## config.mk

```make
export PLATFORM = ihp-sg13g2
export DESIGN_NAME = sdram_burst_arbiter_flat
export DESIGN_NICKNAME = d
export VERILOG_FILES = /design/src/rtl/sdram_arb_pkg.sv /design/src/rtl/sdram_burst_arbiter_if.sv /design/src/rtl/sdram_burst_arbiter_rr_arbiter.sv /design/src/rtl/sdram_burst_arbiter.sv /design/src/flat_wrapper.sv
export SDC_FILE = /design/constraint.sdc
export NUM_CORES = 1
export LEC_CHECK = 0
export ABC_AREA = 0
export BUFFER_PORTS_ARGS = -buffer_cell sg13g2_buf_2
export CAP_MARGIN = 10
export CORE_ASPECT_RATIO = 0.9
export CORE_MARGIN = 25
export CORE_UTILIZATION = 47
export DETAILED_ROUTE_END_ITERATION = 10
export PLACE_DENSITY_LB_ADDON = 0.1
export REMOVE_ABC_BUFFERS = 1
export SKIP_CTS_REPAIR_TIMING = 1
export SLEW_MARGIN = 20
export SYNTH_ARGS = -nofsm -noshare
export SYNTH_HDL_FRONTEND = slang
export SYNTH_SLANG_ARGS = --single-unit
```

## constraint.sdc

```tcl
create_clock -name i_sys_clk -period 4 [get_ports i_sys_clk]
set_clock_uncertainty 0.05 [all_clocks]
set_input_delay 0.8 -clock i_sys_clk [delete_from_list [all_inputs] [get_ports i_sys_clk]]
set_output_delay 0.8 -clock i_sys_clk [all_outputs]
set_load 0.02 [all_outputs]
```

## src/rtl/sdram_arb_pkg.sv

```systemverilog
// Shared definitions for the SDRAM burst arbiter.
//   - arb_state_e      : arbiter FSM state encoding
//   - DEF_BURST_LEN    : default fixed burst length
//   - DEF_TIMEOUT_CYCLES: default burst_req-to-finish abort limit
//   - slot_w()         : width of an arbitration slot index (2*N_CH slots)
package sdram_arb_pkg;

  typedef enum logic [1:0] {
    ST_IDLE  = 2'd0,
    ST_WRITE = 2'd1,
    ST_READ  = 2'd2,
    ST_GAP   = 2'd3
  } arb_state_e;

  localparam int DEF_BURST_LEN      = 128;
  localparam int DEF_TIMEOUT_CYCLES = 4096;

  // Slots 0..N_CH-1 are writers, N_CH..2*N_CH-1 are readers.
  function automatic int slot_w(input int n_ch);
    return (2 * n_ch > 1) ? $clog2(2 * n_ch) : 1;
  endfunction

endpackage

```

## src/rtl/sdram_burst_arbiter_if.sv

```systemverilog
// SDRAM controller user-interface burst port (write and read halves).
//   master : arbiter side (drives req/len/addr/write data)
//   slave  : controller side (drives data_req/finish/read data/valid)
interface sdram_burst_arbiter_if #(
  parameter int ADDR_WIDTH     = 24,
  parameter int MEM_DATA_WIDTH = 16,
  parameter int BURST_WIDTH    = 8
);
  logic                      wr_burst_req;
  logic [BURST_WIDTH-1:0]    wr_burst_len;
  logic [ADDR_WIDTH-1:0]     wr_burst_addr;
  logic                      wr_burst_data_req;
  logic [MEM_DATA_WIDTH-1:0] wr_burst_data;
  logic                      wr_burst_finish;

  logic                      rd_burst_req;
  logic [BURST_WIDTH-1:0]    rd_burst_len;
  logic [ADDR_WIDTH-1:0]     rd_burst_addr;
  logic                      rd_burst_data_valid;
  logic [MEM_DATA_WIDTH-1:0] rd_burst_data;
  logic                      rd_burst_finish;

  modport master (
    output wr_burst_req, wr_burst_len, wr_burst_addr, wr_burst_data,
    input  wr_burst_data_req, wr_burst_finish,
    output rd_burst_req, rd_burst_len, rd_burst_addr,
    input  rd_burst_data_valid, rd_burst_data, rd_burst_finish
  );

  modport slave (
    input  wr_burst_req, wr_burst_len, wr_burst_addr, wr_burst_data,
    output wr_burst_data_req, wr_burst_finish,
    input  rd_burst_req, rd_burst_len, rd_burst_addr,
    output rd_burst_data_valid, rd_burst_data, rd_burst_finish
  );
endinterface

```

## src/rtl/sdram_burst_arbiter_rr_arbiter.sv

```systemverilog
// Combinational round-robin arbiter.
//   req_i   : request vector
//   ptr_i   : highest-priority slot this round
//   grant_o : one-hot winner (0 when no request)
//   idx_o   : winner index (0 when no request)
module rr_arbiter #(
  parameter int N = 4,
  localparam int IW = (N > 1) ? $clog2(N) : 1
) (
  input  logic [N-1:0]  req_i,
  input  logic [IW-1:0] ptr_i,
  output logic [N-1:0]  grant_o,
  output logic [IW-1:0] idx_o
);

  logic [IW:0] cand_s;

  // Scan from the farthest offset down so the slot nearest the pointer wins last.
  always_comb begin
    grant_o = '0;
    idx_o   = '0;
    cand_s  = '0;
    for (int i = N - 1; i >= 0; i--) begin
      cand_s = {1'b0, ptr_i} + (IW + 1)'(i);
      cand_s = (cand_s >= (IW + 1)'(N)) ? (cand_s - (IW + 1)'(N)) : cand_s;
      if (req_i[cand_s[IW-1:0]]) begin
        grant_o                   = '0;
        grant_o[cand_s[IW-1:0]]   = 1'b1;
        idx_o                     = cand_s[IW-1:0];
      end else begin
        grant_o = grant_o;
        idx_o   = idx_o;
      end
    end
  end

endmodule

```

## src/rtl/sdram_burst_arbiter.sv

```systemverilog
// Round-robin arbiter sharing one SDRAM burst port between N_CH writers and
// N_CH readers. One burst at a time; grant, address and burst_req are
// registered, data strobes are steered combinationally to the granted channel.
//   i_sys_clk/i_sys_rst        : clock, synchronous active-high reset
//   i_wr_req/i_wr_addr/i_wr_data: writer requests, base addresses, write data
//   o_wr_grant/o_wr_data_req/o_wr_done : writer grant, steered data_req, done pulse
//   i_rd_req/i_rd_addr         : reader requests and base addresses
//   o_rd_grant/o_rd_data_valid/o_rd_data/o_rd_done : reader side outputs
//   o_timeout                  : pulse when a burst is aborted without finish
//   sdram                      : controller burst port (master side)
module sdram_burst_arbiter
  import sdram_arb_pkg::*;
#(
  parameter int N_CH           = 2,
  parameter int ADDR_WIDTH     = 24,
  parameter int MEM_DATA_WIDTH = 16,
  parameter int BURST_WIDTH    = 8,
  parameter int BURST_LEN      = DEF_BURST_LEN,
  parameter int TIMEOUT_CYCLES = DEF_TIMEOUT_CYCLES
) (
  input  logic                           i_sys_clk,
  input  logic                           i_sys_rst,
  input  logic [N_CH-1:0]                i_wr_req,
  input  logic [N_CH*ADDR_WIDTH-1:0]     i_wr_addr,
  input  logic [N_CH*MEM_DATA_WIDTH-1:0] i_wr_data,
  output logic [N_CH-1:0]                o_wr_grant,
  output logic [N_CH-1:0]                o_wr_data_req,
  output logic [N_CH-1:0]                o_wr_done,
  input  logic [N_CH-1:0]                i_rd_req,
  input  logic [N_CH*ADDR_WIDTH-1:0]     i_rd_addr,
  output logic [N_CH-1:0]                o_rd_grant,
  output logic [N_CH-1:0]                o_rd_data_valid,
  output logic [MEM_DATA_WIDTH-1:0]      o_rd_data,
  output logic [N_CH-1:0]                o_rd_done,
  output logic                           o_timeout,
  sdram_burst_arbiter_if.master          sdram
);

  localparam int NS = 2 * N_CH;
  localparam int SW = slot_w(N_CH);
  localparam int CW = (TIMEOUT_CYCLES > 2) ? $clog2(TIMEOUT_CYCLES) : 1;

  localparam logic [1:0] S_IDLE  = ST_IDLE;
  localparam logic [1:0] S_WRITE = ST_WRITE;
  localparam logic [1:0] S_READ  = ST_READ;
  localparam logic [1:0] S_GAP   = ST_GAP;

  logic [1:0]            state_q, state_d;
  logic [SW-1:0]         ptr_q, ptr_d;
  logic [N_CH-1:0]       wr_grant_q, wr_grant_d, rd_grant_q, rd_grant_d;
  logic [N_CH-1:0]       wr_done_q, wr_done_d, rd_done_q, rd_done_d;
  logic                  wr_req_q, wr_req_d, rd_req_q, rd_req_d;
  logic                  timeout_q, timeout_d;
  logic [ADDR_WIDTH-1:0] addr_q, addr_d;
  logic [CW-1:0]         cnt_q, cnt_d;

  logic [NS-1:0]         arb_grant_s;
  logic [SW-1:0]         arb_idx_s;
  logic [SW:0]           ptr_nxt_s;
  logic [ADDR_WIDTH-1:0] win_addr_s;
  logic                  any_req_s;
  logic                  fin_s;

  rr_arbiter #(.N(NS)) u_rr_arbiter (
    .req_i   ({i_rd_req, i_wr_req}),
    .ptr_i   (ptr_q),
    .grant_o (arb_grant_s),
    .idx_o   (arb_idx_s)
  );

  assign any_req_s = |{i_rd_req, i_wr_req};
  assign ptr_nxt_s = {1'b0, arb_idx_s} + (SW + 1)'(1);
  // Only the finish of the port actually in use counts.
  assign fin_s = (state_q == S_WRITE) ? sdram.wr_burst_finish : sdram.rd_burst_finish;

  // Pick the winner's base address from its one-hot grant.
  always_comb begin
    win_addr_s = '0;
    for (int k = 0; k < N_CH; k++) begin
      if (arb_grant_s[k]) begin
        win_addr_s = i_wr_addr[k*ADDR_WIDTH +: ADDR_WIDTH];
      end else if (arb_grant_s[N_CH+k]) begin
        win_addr_s = i_rd_addr[k*ADDR_WIDTH +: ADDR_WIDTH];
      end else begin
        win_addr_s = win_addr_s;
      end
    end
  end

  // Arbitration FSM next-state logic.
  always_comb begin
    state_d    = state_q;
    ptr_d      = ptr_q;
    wr_grant_d = wr_grant_q;
    rd_grant_d = rd_grant_q;
    wr_req_d   = wr_req_q;
    rd_req_d   = rd_req_q;
    addr_d     = addr_q;
    cnt_d      = cnt_q;
    wr_done_d  = '0;
    rd_done_d  = '0;
    timeout_d  = 1'b0;
    case (state_q)
      S_IDLE: begin
        if (any_req_s) begin
          addr_d     = win_addr_s;
          cnt_d      = '0;
          ptr_d      = (ptr_nxt_s == (SW + 1)'(NS)) ? '0 : ptr_nxt_s[SW-1:0];
          wr_grant_d = arb_grant_s[N_CH-1:0];
          rd_grant_d = arb_grant_s[NS-1:N_CH];
          if (arb_idx_s < SW'(N_CH)) begin
            wr_req_d = 1'b1;
            state_d  = S_WRITE;
          end else begin
            rd_req_d = 1'b1;
            state_d  = S_READ;
          end
        end else begin
          state_d = S_IDLE;
        end
      end
      S_WRITE, S_READ: begin
        // Finish takes precedence over a timeout in the same cycle.
        if (fin_s || (cnt_q == CW'(TIMEOUT_CYCLES - 1))) begin
          wr_done_d  = fin_s ? wr_grant_q : '0;
          rd_done_d  = fin_s ? rd_grant_q : '0;
          timeout_d  = ~fin_s;
          wr_req_d   = 1'b0;
          rd_req_d   = 1'b0;
          wr_grant_d = '0;
          rd_grant_d = '0;
          state_d    = S_GAP;
        end else begin
          cnt_d = cnt_q + CW'(1);
        end
      end
      S_GAP: begin
        state_d = S_IDLE;
      end
      default: begin
        state_d    = S_IDLE;
        wr_req_d   = 1'b0;
        rd_req_d   = 1'b0;
        wr_grant_d = '0;
        rd_grant_d = '0;
      end
    endcase
  end

  // State registers with synchronous reset.
  always_ff @(posedge i_sys_clk) begin
    if (i_sys_rst) begin
      state_q    <= S_IDLE;
      ptr_q      <= '0;
      wr_grant_q <= '0;
      rd_grant_q <= '0;
      wr_done_q  <= '0;
      rd_done_q  <= '0;
      wr_req_q   <= 1'b0;
      rd_req_q   <= 1'b0;
      timeout_q  <= 1'b0;
      addr_q     <= '0;
      cnt_q      <= '0;
    end else begin
      state_q    <= state_d;
      ptr_q      <= ptr_d;
      wr_grant_q <= wr_grant_d;
      rd_grant_q <= rd_grant_d;
      wr_done_q  <= wr_done_d;
      rd_done_q  <= rd_done_d;
      wr_req_q   <= wr_req_d;
      rd_req_q   <= rd_req_d;
      timeout_q  <= timeout_d;
      addr_q     <= addr_d;
      cnt_q      <= cnt_d;
    end
  end

  // Write data of the granted channel, zero when nothing is granted.
  always_comb begin
    sdram.wr_burst_data = '0;
    for (int k = 0; k < N_CH; k++) begin
      if (wr_grant_q[k]) begin
        sdram.wr_burst_data = i_wr_data[k*MEM_DATA_WIDTH +: MEM_DATA_WIDTH];
      end else begin
        sdram.wr_burst_data = sdram.wr_burst_data;
      end
    end
  end

  assign sdram.wr_burst_req  = wr_req_q;
  assign sdram.rd_burst_req  = rd_req_q;
  assign sdram.wr_burst_addr = addr_q;
  assign sdram.rd_burst_addr = addr_q;
  assign sdram.wr_burst_len  = BURST_WIDTH'(BURST_LEN);
  assign sdram.rd_burst_len  = BURST_WIDTH'(BURST_LEN);

  // Grants are zero outside WRITE/READ, so stray strobes are masked here.
  assign o_wr_data_req   = {N_CH{sdram.wr_burst_data_req}} & wr_grant_q;
  assign o_rd_data_valid = {N_CH{sdram.rd_burst_data_valid}} & rd_grant_q;
  assign o_rd_data       = sdram.rd_burst_data;
  assign o_wr_grant      = wr_grant_q;
  assign o_rd_grant      = rd_grant_q;
  assign o_wr_done       = wr_done_q;
  assign o_rd_done       = rd_done_q;
  assign o_timeout       = timeout_q;

endmodule

```

## src/flat_wrapper.sv

```systemverilog
// flat-port wrapper written by rule: the top's interface ports become plain ports
module sdram_burst_arbiter_flat import sdram_arb_pkg::*;
#(
  parameter int N_CH           = 2,
  parameter int ADDR_WIDTH     = 24,
  parameter int MEM_DATA_WIDTH = 16,
  parameter int BURST_WIDTH    = 8,
  parameter int BURST_LEN      = DEF_BURST_LEN,
  parameter int TIMEOUT_CYCLES = DEF_TIMEOUT_CYCLES
)
  (i_sys_clk, i_sys_rst, i_wr_req, i_wr_addr, i_wr_data, o_wr_grant, o_wr_data_req, o_wr_done, i_rd_req, i_rd_addr, o_rd_grant, o_rd_data_valid, o_rd_data, o_rd_done, o_timeout, sdram_wr_burst_req, sdram_wr_burst_len, sdram_wr_burst_addr, sdram_wr_burst_data, sdram_wr_burst_data_req, sdram_wr_burst_finish, sdram_rd_burst_req, sdram_rd_burst_len, sdram_rd_burst_addr, sdram_rd_burst_data_valid, sdram_rd_burst_data, sdram_rd_burst_finish);
  sdram_burst_arbiter_if #(.ADDR_WIDTH(ADDR_WIDTH), .MEM_DATA_WIDTH(MEM_DATA_WIDTH), .BURST_WIDTH(BURST_WIDTH)) sdram_i ();
  input  logic i_sys_clk;
  input  logic i_sys_rst;
  input  logic [N_CH-1:0] i_wr_req;
  input  logic [N_CH*ADDR_WIDTH-1:0] i_wr_addr;
  input  logic [N_CH*MEM_DATA_WIDTH-1:0] i_wr_data;
  output logic [N_CH-1:0] o_wr_grant;
  output logic [N_CH-1:0] o_wr_data_req;
  output logic [N_CH-1:0] o_wr_done;
  input  logic [N_CH-1:0] i_rd_req;
  input  logic [N_CH*ADDR_WIDTH-1:0] i_rd_addr;
  output logic [N_CH-1:0] o_rd_grant;
  output logic [N_CH-1:0] o_rd_data_valid;
  output logic [MEM_DATA_WIDTH-1:0] o_rd_data;
  output logic [N_CH-1:0] o_rd_done;
  output logic o_timeout;
  output wire logic [$bits(sdram_i.wr_burst_req)-1:0] sdram_wr_burst_req;
  output wire logic [$bits(sdram_i.wr_burst_len)-1:0] sdram_wr_burst_len;
  output wire logic [$bits(sdram_i.wr_burst_addr)-1:0] sdram_wr_burst_addr;
  output wire logic [$bits(sdram_i.wr_burst_data)-1:0] sdram_wr_burst_data;
  input wire logic [$bits(sdram_i.wr_burst_data_req)-1:0] sdram_wr_burst_data_req;
  input wire logic [$bits(sdram_i.wr_burst_finish)-1:0] sdram_wr_burst_finish;
  output wire logic [$bits(sdram_i.rd_burst_req)-1:0] sdram_rd_burst_req;
  output wire logic [$bits(sdram_i.rd_burst_len)-1:0] sdram_rd_burst_len;
  output wire logic [$bits(sdram_i.rd_burst_addr)-1:0] sdram_rd_burst_addr;
  input wire logic [$bits(sdram_i.rd_burst_data_valid)-1:0] sdram_rd_burst_data_valid;
  input wire logic [$bits(sdram_i.rd_burst_data)-1:0] sdram_rd_burst_data;
  input wire logic [$bits(sdram_i.rd_burst_finish)-1:0] sdram_rd_burst_finish;
  assign sdram_wr_burst_req = sdram_i.wr_burst_req;
  assign sdram_wr_burst_len = sdram_i.wr_burst_len;
  assign sdram_wr_burst_addr = sdram_i.wr_burst_addr;
  assign sdram_wr_burst_data = sdram_i.wr_burst_data;
  assign sdram_i.wr_burst_data_req = sdram_wr_burst_data_req;
  assign sdram_i.wr_burst_finish = sdram_wr_burst_finish;
  assign sdram_rd_burst_req = sdram_i.rd_burst_req;
  assign sdram_rd_burst_len = sdram_i.rd_burst_len;
  assign sdram_rd_burst_addr = sdram_i.rd_burst_addr;
  assign sdram_i.rd_burst_data_valid = sdram_rd_burst_data_valid;
  assign sdram_i.rd_burst_data = sdram_rd_burst_data;
  assign sdram_i.rd_burst_finish = sdram_rd_burst_finish;
  sdram_burst_arbiter #(.N_CH(N_CH), .ADDR_WIDTH(ADDR_WIDTH), .MEM_DATA_WIDTH(MEM_DATA_WIDTH), .BURST_WIDTH(BURST_WIDTH), .BURST_LEN(BURST_LEN), .TIMEOUT_CYCLES(TIMEOUT_CYCLES)) u_core (.i_sys_clk(i_sys_clk), .i_sys_rst(i_sys_rst), .i_wr_req(i_wr_req), .i_wr_addr(i_wr_addr), .i_wr_data(i_wr_data), .o_wr_grant(o_wr_grant), .o_wr_data_req(o_wr_data_req), .o_wr_done(o_wr_done), .i_rd_req(i_rd_req), .i_rd_addr(i_rd_addr), .o_rd_grant(o_rd_grant), .o_rd_data_valid(o_rd_data_valid), .o_rd_data(o_rd_data), .o_rd_done(o_rd_done), .o_timeout(o_timeout), .sdram(sdram_i));
endmodule
```

### After elaboration in Yosys (flattened, before gate mapping)

Index checks and enable logic that the tools add are counted.

* magnitude comparators: 13
* add/sub/neg operators: 9
* muxes and demuxes: 55
* equality and inequality tests: 10
* bitwise logic cells: 5
* reductions and logical operators: 16

Operators with widths (count)
* $mux W24: 4
* $mux W16: 2
* $mux W2: 15
* $mux W12: 2
* $pmux W12 S2: 1
* $mux W4: 4
* $mux W1: 14
* $add A12 B1 Y12 const B: 1
* $eq A12 B12 Y1 const B: 1
* $lt A2 B3 Y1 const B: 4
* $ge A3 B3 Y1 const B: 3
* $bmux W1 S2: 4
* $demux W1 S2: 4
* $ge A2 B1 Y1 const B: 4
* $pmux W2 S2: 2
* $reduce_and A4 Y1: 2
* $reduce_or A4 Y1: 2
* $sub A2 B1 Y2 const B: 4
* $add A2 B1 Y3 const B: 2
* $add A2 B2 Y3 const B: 2
* $ne A2 B1 Y1 const B: 3
* $pmux W2 S3: 1
* $reduce_and A3 Y1: 2
* $and A2 B2 Y2: 2
* other kinds (15): 23

* output and inout port bits: 111
* logic and storage cells: 119
* register bits after elaboration: 51
* input port bits: 154

### Longest topological paths before layout

Gate-level depths: netlist of the first run.

* depth after elaboration: 15
* depth in mapped cells: 7
* depth with buffers taken out: 5

### By module

From an unflattened synthesis of the first run, not the netlist that was laid out.

* cells, all modules: 480
* area total of the unflattened synthesis: 6418.7 µm²

By module, submodules not included
* sdram_burst_arbiter: cells each 449, area each 6121.1 µm², instances 1, seq. area each 2498.4 µm²
* rr_arbiter: cells each 31, area each 297.6 µm², instances 1, seq. area each 0.0 µm²

### Worst setup path after synthesis of the first run

OpenSTA, ideal clock, no wires.

* path type: input to output
* start: in i_wr_data[26]
* end: out sdram_wr_burst_data[10]
* slack: 2190 ps
* path buffers: 0
* data required time: 3150 ps
* data arrival time: 960 ps
* cell stages on the path: 2
* cells stage by stage: a22oi_1 -> inv_1

* cells in the longest elaborated chain, start to end: 1

Ends and longest elaborated chain
* start, declared: RTL line flat_wrapper.sv:17 `input logic [N_CH*MEM_DATA_WIDTH-1:0] i_wr_data;`
* $mux W16: RTL line sdram_burst_arbiter.sv:183 `if (wr_grant_q[k]) begin`
* end, declared: RTL line flat_wrapper.sv:31 `output wire logic [$bits(sdram_i.wr_burst_data)-1:0] sdram_wr_burst_data;`

Every way passes these cells.

### Worst setup path in the final report of the first run

* start: in i_wr_req[0]
* end: reg u_core.addr_q[9], in the netlist u_core.sdram.rd_burst_addr[9]

* cells in the longest elaborated chain, start to end: 10
* elaborated cells between the ends (all ways): 18
* those cells by class: mux: 16; reduce/logical: 2

Ends and longest elaborated chain
* start, declared: RTL line flat_wrapper.sv:15 `input logic [N_CH-1:0] i_wr_req;`
* $bmux W1 S2: RTL line sdram_burst_arbiter_rr_arbiter.sv:26 `if (req_i[cand_s[IW-1:0]]) begin`
* $mux W1 (implied by the code): RTL line sdram_burst_arbiter_rr_arbiter.sv:26
* $mux W4 (4 in a row): RTL line sdram_burst_arbiter_rr_arbiter.sv:26
* $mux W24: RTL line sdram_burst_arbiter.sv:82 `end else if (arb_grant_s[N_CH+k]) begin`
* $mux W24: RTL line sdram_burst_arbiter.sv:80 `if (arb_grant_s[k]) begin`
* $mux W24: RTL line sdram_burst_arbiter.sv:82
* $mux W24: RTL line sdram_burst_arbiter.sv:80
* end signal, assigned: RTL line sdram_burst_arbiter.sv:174 `addr_q <= addr_d;`
* end, declared: RTL line sdram_burst_arbiter.sv:54 `logic [ADDR_WIDTH-1:0] addr_q, addr_d;`

Parallel ways exist; a longest one is shown, timed or not. The select of a mux whose other input is x is not followed.
A chain may end at the register's enable or synchronous reset.

==> summary.txt, run 1 <==
CTS
  • CTS Buffer Depth: 2
  • H-tree levels: 3
  • Total CTS buffers: 9
  • CTS tree: built
  • Worst-path clk slew: 0.05 ns
  • Root Driver: buf_4
  • CTS Sinks: just over 50
  • Clock Latency Late Sink: 0.23 ns

STA
  • Tcrit/Tclk final: 52.9%
  • Fin. max-slew vios: 0
  • Final hold violations: 0
  • Worst hold margin: 0.241 ns
  • FMAX: 473 MHz
  • Final setup viols: 0
  • RSZ-0062 raised after global routing: false
  • Pins over their fanout limit: 0
  • Rel. slew slack: 80.8%
  • Tmin final: 2.12 ns
  • Worst setup margin: around 1.9 ns
  • Slew @ Worst Pin: a little under 0.5 ns
  • Setup TNS: 0 ns

Power and ir drop
  • PwrDens: 244 nW/um^2
  • Tot Pwr: between 1.5 and 2 mW
  • Maximum VDD drop: 8.42 mV
  • Pleak: 285 nW

Cells and area
  • Final core utilization: 67.8%
  • Post-route cell area: 8160 sq um
  • Antenna diodes: 0
  • Post-Layout Cell Count: 674
  • Layout cell share with drive strength beyond 1: 34.0%
  • Area occupied by multi-input gates: 2640 sq um
  • Nets@finish: 825
  • Sequential Area: 2500 sq um
  • Filler Cell Count: 636
  • Area delta synth->final: 37.1%

Setup path
  • Crit-path most repeated cell: buf_1
  • Crit. Startpoint: i_wr_req[0]
  • Critical Path End: u_core.sdram.rd_burst_addr[9]$_SDFFE_PP0P_
  • R2R cell count: 8
  • Largest stage delay, worst path: 0.29 ns
  • Reg2reg end: u_core.sdram.rd_burst_addr[18]$_SDFFE_PP0P_
  • Worst reg2reg path startpoint: u_core.ptr_q[1]$_SDFFE_PP0P_
  • Reg-to-reg slack, setup: 2.21 ns
  • Crit path max fanout: 8
  • Critical path required time: slightly above 4 ns
  • Critical path arrival: 2.17 ns
  • Crit start category: input pin
  • Critical path depth: 9
  • Buffers & Inverters on Critical Path: 5
  • Crit-path slowest cell: nor2_1
  • Worst setup EP type: flip-flop
  • Top delay family on crit path: buffers and inverters
  • CP Class: input pin to flip-flop
  • Crit-path cells: buf_2, inv_1, a221oi_1, nor2_1, buf_1, buf_1, buf_1, a22oi_1, a21oi_1

Drt
  • DR DRC count: 0
  • DRT iter0 DRCs: 288
  • WL final: 19.3 mm
  • Routed len/inst: 28.7 um
  • ANT nets after route: 0
  • First-pass DRT Iterations: 5
  • Via density: about 5.6
  • DR vias: 3792

Global routing
  • Largest net degree at the start of global routing: 9
  • Vias in the first global route: between 3000 and 4000
  • Global Route Usage Sum: under 10%
  • Gr ovfl total: 0
  • Initial antenna violation count: 0
  • First-pass GRT wire length: between 20 and 30 mm

Synthesis
  • Top cell type's share of synthesized area: a little over two fifths
  • Syn Inst Count: about 430
  • Synth Warn #: 1
  • Distinct cells, synth: 30
  • Cell taking the most area after synthesis: dfrbpq_1
  • #FFs+latches synth: 51
  • Mapped cell area: 5960 sq um
  • Area contributors post-synth: dfrbpq_1, buf_1, a221oi_1, a22oi_1, a21oi_1
  • Seq/Total Area, Yosys: a little over two fifths
  • Avg Cell Area, Syn: ~14 sq um

Floorplan
  • Core area: ~12000 sq um
  • Die height: approximately 160 um
  • Initial core utilization: between 40% and 50%
  • Row count: 27
  • TAP cells: 0
  • Boundary pin count: 265
  • Die X: 169 um
  • Die ar.: 26400 sq um

Place
  • Placed Area: 8010 sq um
  • Placed cells: 660
  • DP HPWL: 16.8 mm
  • GP Congestion: 0.634
  • Port buffer count: 216
  • Pre-CTS WS: 1.66 ns

Run status
  • Outcome: finished, final reports clean

Job
  • Max_cap viols: 0

Min path
  • Hold Crit Class: flip-flop to flip-flop
## placed cells by master, fill, tap and decap left out, drive strengths merged, types with 5 or more instances in the layout
master,n
tielo,14
nor2,19
inv,40
nor3,6
tiehi,53
o21ai,36
nand2b,5
mux2,5
a21oi,44
nand2,21
a22oi,41
nand3,14
nor2b,6
dfrbpq,51
nor4,5
a221oi,31
and2,12
buf,257
## report_power, final
group          switching (mW)  internal [mW]
clock                   0.112         0.0868
combinational           0.547          0.310
sequential             0.0701          0.865
## synth_stat cells, drive strengths merged
| cell type | number |
|---|---|
| buf | 82 |
| dfrbpq | 51 |
| a21oi | 44 |
| a22oi | 41 |
| o21ai | 36 |
| inv | 35 |
| a221oi | 31 |
| nand2 | 21 |
| nor2 | 19 |
| nand3 | 14 |
| and2 | 12 |
| nor2b | 6 |
| nor3 | 6 |
| mux2 | 5 |
| nand2b | 5 |
| nor4 | 5 |
| nand4 | 3 |
| or2 | 3 |
| a21o | 2 |
| nand3b | 2 |
| or4 | 2 |
| and3 | 1 |
| tiehi | 1 |
| tielo | 1 |
| xor2 | 1 |
## worst min-delay path by stage
stage | slack, ns | to | cells past startpoint | start
6_report | 0.24 | u_core.cnt_q[11]$_SDFFE_PP0P_ | 2 | u_core.cnt_q[11]$_SDFFE_PP0P_
5_1_grt | 0.28 | u_core.cnt_q[11]$_SDFFE_PP0P_ | 2 | u_core.cnt_q[11]$_SDFFE_PP0P_
4_1_cts | 0.24 | u_core.cnt_q[11]$_SDFFE_PP0P_ | 2 | u_core.cnt_q[11]$_SDFFE_PP0P_
3_5_place_dp | 0.23 | u_core.cnt_q[11]$_SDFFE_PP0P_ | 2 | u_core.cnt_q[11]$_SDFFE_PP0P_
3_3_place_gp | 0.23 | u_core.cnt_q[11]$_SDFFE_PP0P_ | 2 | u_core.cnt_q[11]$_SDFFE_PP0P_
2_1_floorplan | 0.21 | u_core.cnt_q[11]$_SDFFE_PP0P_ | 2 | u_core.cnt_q[11]$_SDFFE_PP0P_
## sequential cells by signal, summed over array words and instances, names as in the netlist
register                    flops
u_core.sdram.rd_burst_addr     24
u_core.cnt_q                   12
u_core.o_rd_done                2
u_core.o_rd_grant               2
u_core.o_wr_done                2
u_core.o_wr_grant               2
u_core.ptr_q                    2
u_core.state_q                  2
u_core.o_timeout                1
u_core.sdram.rd_burst_req       1
u_core.sdram.wr_burst_req       1
## cells by family after synthesis
logic type             Yosys count  synth area share [%]
flip-flops                      51                  42.0
XOR/XNOR                         1                 0.244
AND/OR/NAND/NOR                 99                  14.9
other                            2                 0.244
buffers and inverters          117                  13.5
AO/OA/AOI/OAI                  154                  27.6
multiplexers                     5                  1.52
## cell type report
| class | instances | area share [%] |
|---|---|---|
| clock buffer | 9 | 1.60 |
| clock inverter | 5 | 0.333 |
| inverter | 35 | 2.33 |
| multi-input combinational | 259 | 32.3 |
| sequential | 51 | 30.6 |
| tie | 67 | 5.96 |
| timing repair buffer | 248 | 26.8 |
## layer usage
metal / vias up / track usage, % / routed length, um
Metal1: 1950 / - / -
Metal2: 1719 / 23.9 / 9870
Metal3: 121 / 15.2 / 8820
Metal4: 2 / 0 / 654
Metal5: - / 0 / 3
## worst min-delay path, cell delays in order, from the launching register on
cell      delay (ns)
dfrbpq_1        0.19
nand2_1         0.04
o21ai_1         0.04
(Power assumes the default switching activity.)
==> run 2: changes to the inputs <==
Settings changed: CORE_UTILIZATION 47 to 39.
Clock period 4 ns to 1.7 ns, I/O delays scaled along.
==> run 2 against run 1 <==
  * Final area is 1.4% higher
  * Via count decreased by 1.2%
  * Register-to-register slack lost 1.9 ns
  * Combinational power rose by 140%
  * Total power rose by 140%
  * Utilization fell by 11 points
==> summary.txt, run 2 (synthesis gave the netlist of run 1 again) <==
Setup path
  • R2R cell count: 5
  • Largest stage delay, worst path: 0.23 ns
  • Buffers & Inverters on Critical Path: 3
  • Critical path required time: 1.31 ns
  • Crit start category: flip-flop
  • Crit-path slowest cell: dfrbpq_1
  • Crit-path cells: nor2b_1, buf_1, a22oi_1, inv_1, buf_2
  • Critical path depth: 5
  • CP Class: flip-flop to primary output
  • Critical path arrival: 1.05 ns
  • Worst setup EP type: primary output
  • Crit path max fanout: 8
  • Top delay family on crit path: buffers and inverters

CTS
  • CTS tree: built
  • Root Driver: buf_4
  • H-tree levels: 3
  • Total CTS buffers: 9
  • Clock Latency Late Sink: 0.23 ns
  • Worst-path clk slew: 0.05 ns
  • CTS Sinks: 51
  • CTS Buffer Depth: 2

STA
  • Final setup viols: 0
  • Final hold violations: 0
  • Worst hold margin: about 0.24 ns
  • Slew @ Worst Pin: 0.341 ns
  • Fin. max-slew vios: 0
  • RSZ-0062 raised after global routing: false
  • Tmin final: around 1.4 ns
  • FMAX: 695 MHz
  • Tcrit/Tclk final: 84.6%
  • Setup TNS: 0 ns
  • Pins over their fanout limit: 0
  • Rel. slew slack: 86.4%

Power and ir drop
  • Pleak: 439 nW
  • Maximum VDD drop: 21.1 mV
  • Flop pwr share: 46.5%
  • Combinational power share: approximately 44%
  • Switching Share: 36.6%
  • Tot Pwr: 4.75 mW
  • PwrDens: 574 nW/um^2
  • Clock group share of total power: ~10%
  • Internal: ~3.0 mW
  • NetSw: 1.74 mW

Min path
  • Hold Crit Class: input pin to flip-flop
  • Hold path depth: 2

Run status
  • Outcome: finished, final reports clean

Cells and area
  • Filler Cell Count: 876
  • Max FFs per register: 24
  • Most common cell after layout, fill and taps aside: buf_2
  • Post-Layout Cell Count: 685
  • Most frequent cells in the layout: buf_2, tiehi, dfrbpq_1
  • Area delta synth->final: 39.0%
  • Antenna diodes: 0
  • Area occupied by multi-input gates: 2640 sq um
  • Layout cell share with drive strength beyond 1: 34.9%
  • Sequential Area: 2500 sq um
  • Final core utilization: roughly 56%
  • Nets@finish: 836

Floorplan
  • Core area: 14700 sq um
  • TAP cells: 0
  • Die X: about 180 um
  • Die ar.: 30100 sq um
  • Initial core utilization: 40.5%
  • Boundary pin count: 265
  • Die height: around 170 um
  • Row count: 30

Place
  • DP HPWL: 16.9 mm
  • Port buffer count: about 220
  • Placed cells: 671
  • GP Congestion: 0.593

Drt
  • Routed len/inst: 28.6 um
  • Via density: 5.47
  • ANT nets after route: 0
  • DR DRC count: 0
  • DR vias: 3746
  • First-pass DRT Iterations: 4
  • WL final: 19.6 mm
  • DRT iter0 DRCs: between 150 and 200

Global routing
  • Global Route Usage Sum: 8.50%
  • First-pass GRT wire length: 28.8 mm
  • Largest net degree at the start of global routing: 9
  • Initial antenna violation count: 0
  • Gr ovfl total: 0
  • Vias in the first global route: between 3000 and 4000

Job
  • Max_cap viols: 0
[run 2: worst paths after layout]
path,startpoint,end,slack [ns]
worst min register to register,u_core.cnt_q[11]$_SDFFE_PP0P_,u_core.cnt_q[11]$_SDFFE_PP0P_,0.25
worst min-delay path,i_sys_rst,u_core.ptr_q[0]$_SDFFE_PP0P_,0.24
worst max register to register,u_core.state_q[1]$_SDFFE_PP0P_,u_core.cnt_q[10]$_SDFFE_PP0P_,0.31
worst max-delay path,u_core.o_wr_grant[0]$_SDFFE_PP0P_,sdram_wr_burst_data[1],0.26
[run 2: through the flow]
| stage | setup slack (ns) | area, sq um |
|---|---|---|
| 2_1_floorplan | -0.0823 | 5820 |
| 3_3_place_gp | 0.196 | 8120 |
| 3_5_place_dp | 0.158 | 8120 |
| 4_1_cts | 0.246 | 8280 |
| 5_1_grt | 0.131 | 8280 |
| 6_report | 0.262 | 8280 |
[run 2: final cells by class]
cell class / instances / area share (%)
multi-input combinational: 259 / 31.9
sequential: 51 / 30.2
timing repair buffer: 259 / 27.9
tie: 67 / 5.87
inverter: 35 / 2.30
clock buffer: 9 / 1.58
clock inverter: 5 / 0.329
[run 2: power groups by stage]
stage / sequential (mW) / clock [mW] / combinational (mW)
2_1_floorplan: 2.48 / 0 / 0.821
3_3_place_gp: 2.23 / 0 / 2.03
3_5_place_dp: 2.23 / 0 / 2.04
4_1_cts: 2.21 / 0.497 / 2.05
5_1_grt: 2.25 / 0.541 / 2.24
6_report: 2.21 / 0.475 / 2.06
[run 2: layer usage]
metal | wire length (um) | vias up | GRT usage, %
Metal1 | - | 1975 | -
Metal2 | 10300 | 1714 | 20.5
Metal3 | 9060 | 57 | 14.2
Metal4 | 261 | 0 | 0
Metal5 | 0 | - | 0
==> run 3: changes to the inputs <==
Clock period 1.7 ns to 1.3 ns, I/O delays scaled along.
==> run 3 against run 2 <==
  * Sequential power grew 31%
  * Total power rose by 38%
  * Via count up 3.9%
  * Critical path type unchanged
  * Flip-flop and latch count unchanged
  * Critical path depth unchanged
  * Global-route usage rose by 0.25 points
  * Non-clock buffer count grew 30
  * Critical endpoint unchanged
  * Hold slack got worse by 0.098 ns
  * First-iteration DRC count rose by 49%
  * Combinational power is 48% higher
  * Register-to-register slack worse by 0.25 ns
  * Clock-buffer cell count stayed put
==> summary.txt, run 3 (synthesis gave the netlist of run 1 again) <==
STA
  • Tcrit/Tclk final: 95.9%
  • Fin. max-slew vios: 0
  • FMAX: 803 MHz
  • Rel. slew slack: between 90 and 100%
  • Pins over their fanout limit: 0
  • RSZ-0062 raised after global routing: true
  • Tmin final: 1.25 ns
  • Final setup viols: 0
  • Slew @ Worst Pin: 0.195 ns
  • Final hold violations: 0
  • Worst setup margin: 0.0539 ns

Setup path
  • Critical path depth: 5
  • CP Class: flip-flop to primary output
  • Buffers & Inverters on Critical Path: 3
  • Top delay family on crit path: buffers and inverters
  • R2R cell count: 6
  • Crit-path cells: nor2b_2, buf_4, a22oi_1, inv_1, buf_2
  • Crit path max fanout: 8
  • Worst reg2reg path startpoint: u_core.state_q[0]$_SDFFE_PP0P_
  • Reg-to-reg slack, setup: roughly 0.06 ns
  • Crit start category: flip-flop
  • Crit-path slowest cell: dfrbpq_2
  • Critical path arrival: roughly 0.94 ns
  • Reg2reg end: u_core.o_wr_grant[1]$_SDFFE_PP0P_
  • Worst setup EP type: primary output
  • Largest stage delay, worst path: approximately 0.19 ns
  • Critical path required time: 0.99 ns

Power and ir drop
  • Maximum VDD drop: 7.73 mV
  • Tot Pwr: approximately 6.6 mW
  • PwrDens: 752 nW/um^2
  • Pleak: between 400 and 500 nW

Floorplan
  • Boundary pin count: 265
  • Row count: 30
  • Die X: between 150 and 200 um
  • Initial core utilization: between 40% and 50%
  • Die ar.: 30100 sq um
  • Die height: 167 um
  • TAP cells: 0
  • Core area: 14700 sq um

Drt
  • DR DRC count: 0
  • WL final: 20.4 mm
  • ANT nets after route: 0
  • Via density: roughly 5.4
  • First-pass DRT Iterations: 4
  • Routed len/inst: 28.5 um
  • DRT Metal2 WL: around 11 mm
  • DRT iter0 DRCs: 239
  • Metal3 routed WL: 9.20 mm
  • Wire length on Metal4: 291 um
  • DR vias: 3891

Global routing
  • Gr ovfl total: 0
  • Metal2 Use GR: 21.6%
  • Vias in the first global route: 4055
  • Grt Metal4 use: less than 1%
  • Metal3 Usage GRT: 14.2%
  • GR peak layer: Metal2
  • Initial antenna violation count: 0
  • Largest net degree at the start of global routing: 9
  • First-pass GRT wire length: 29.6 mm
  • Global Route Usage Sum: 8.76%

CTS
  • Clock Latency Late Sink: 0.25 ns
  • Total CTS buffers: 9
  • CTS Buffer Depth: 2
  • CTS tree: built
  • Worst-path clk slew: about 0.050 ns
  • Root Driver: buf_4
  • H-tree levels: 3
  • CTS Sinks: 51

Min path
  • Worst Hold End: u_core.state_q[1]$_SDFFE_PP0P_
  • Critical hold path startpoint: i_sys_rst
  • Hold Crit Class: input pin to flip-flop
  • Hold path depth: 2

Place
  • DP HPWL: 17.4 mm
  • GP Congestion: 0.606
  • Pre-CTS WS: -0.0770 ns
  • Port buffer count: about 220
  • Placed cells: 690

Cells and area
  • Most common cell after layout, fill and taps aside: buf_2
  • Antenna diodes: 0
  • Max FFs per register: 24
  • Layout cell share with drive strength beyond 1: 37.8%
  • Most frequent cells in the layout: buf_2, tiehi, dfrbpq_1
  • Area occupied by multi-input gates: ~2700 sq um
  • Area delta synth->final: 46.4%
  • Sequential Area: ~2500 sq um
  • Filler Cell Count: 874
  • Nets@finish: 866
  • Post-Layout Cell Count: 715

Job
  • Max_cap viols: 0

Run status
  • Outcome: finished, final reports clean
run 3: cell count changes in the layout (fill, tap and decap cells not counted), sizes merged:
cell  before  now
buf      268  298
run 3: final cells by class:
type / instances / share of cell area (%)
repair buffers: 289 / 31.0
flip-flops and latches: 51 / 28.8
inverters: 35 / 2.18
multi-input cells: 259 / 30.7
clock buffers: 9 / 1.50
tie cells: 67 / 5.58
clock inverters: 5 / 0.312
run 3: worst register-to-register path: stages, from the launching register on:
cell and delay, ns:
dfrbpq_2 0.21, nor2b_2 0.14, buf_1 0.11, mux2_2 0.20
o21ai_1 0.18, nand3_1 0.14, a21oi_2 0.09
run 3: worst max path at each step:
stage / from / to
2_1_floorplan: i_wr_req[1] / u_core.sdram.rd_burst_addr[0]$_SDFFE_PP0P_
3_3_place_gp: i_wr_req[0] / u_core.sdram.rd_burst_addr[12]$_SDFFE_PP0P_
3_5_place_dp: i_wr_req[0] / u_core.sdram.rd_burst_addr[20]$_SDFFE_PP0P_
4_1_cts: u_core.o_wr_grant[0]$_SDFFE_PP0P_ / sdram_wr_burst_data[1]
5_1_grt: u_core.state_q[0]$_SDFFE_PP0P_ / u_core.o_wr_grant[1]$_SDFFE_PP0P_
6_report: u_core.o_wr_grant[0]$_SDFFE_PP0P_ / sdram_wr_burst_data[1]
run 3: per-stage QoR:
step / setup TNS [ns] / utilization [%] / hold WS, ns / cell area (sq um)
finish: 0 / 59.3 / 0.143 / 8720
global route: -0.124 / 59.3 / 0.132 / 8720
CTS: -0.779 / 58.1 / 0.138 / 8540
detailed placement: -0.889 / 57.1 / 0.252 / 8390
global placement: -0.0753 / 57.1 / 0.228 / 8390
floorplan: -10.86 / - / 0.212 / 5820
run 3: power by group:
| part | switching [mW] | total, mW | internal, mW |
|---|---|---|---|
| clock network | 0.363 | 0.630 | 0.267 |
| registers | 0.220 | 2.89 | 2.67 |
| logic | 1.77 | 3.04 | 1.27 |
run 3: layer usage:
metal / vias to the layer above / share of wire, %
Metal1: 2037 / -
Metal2: 1789 / 53
Metal3: 65 / 45
Metal4: 0 / 1.4
Metal5: - / 0
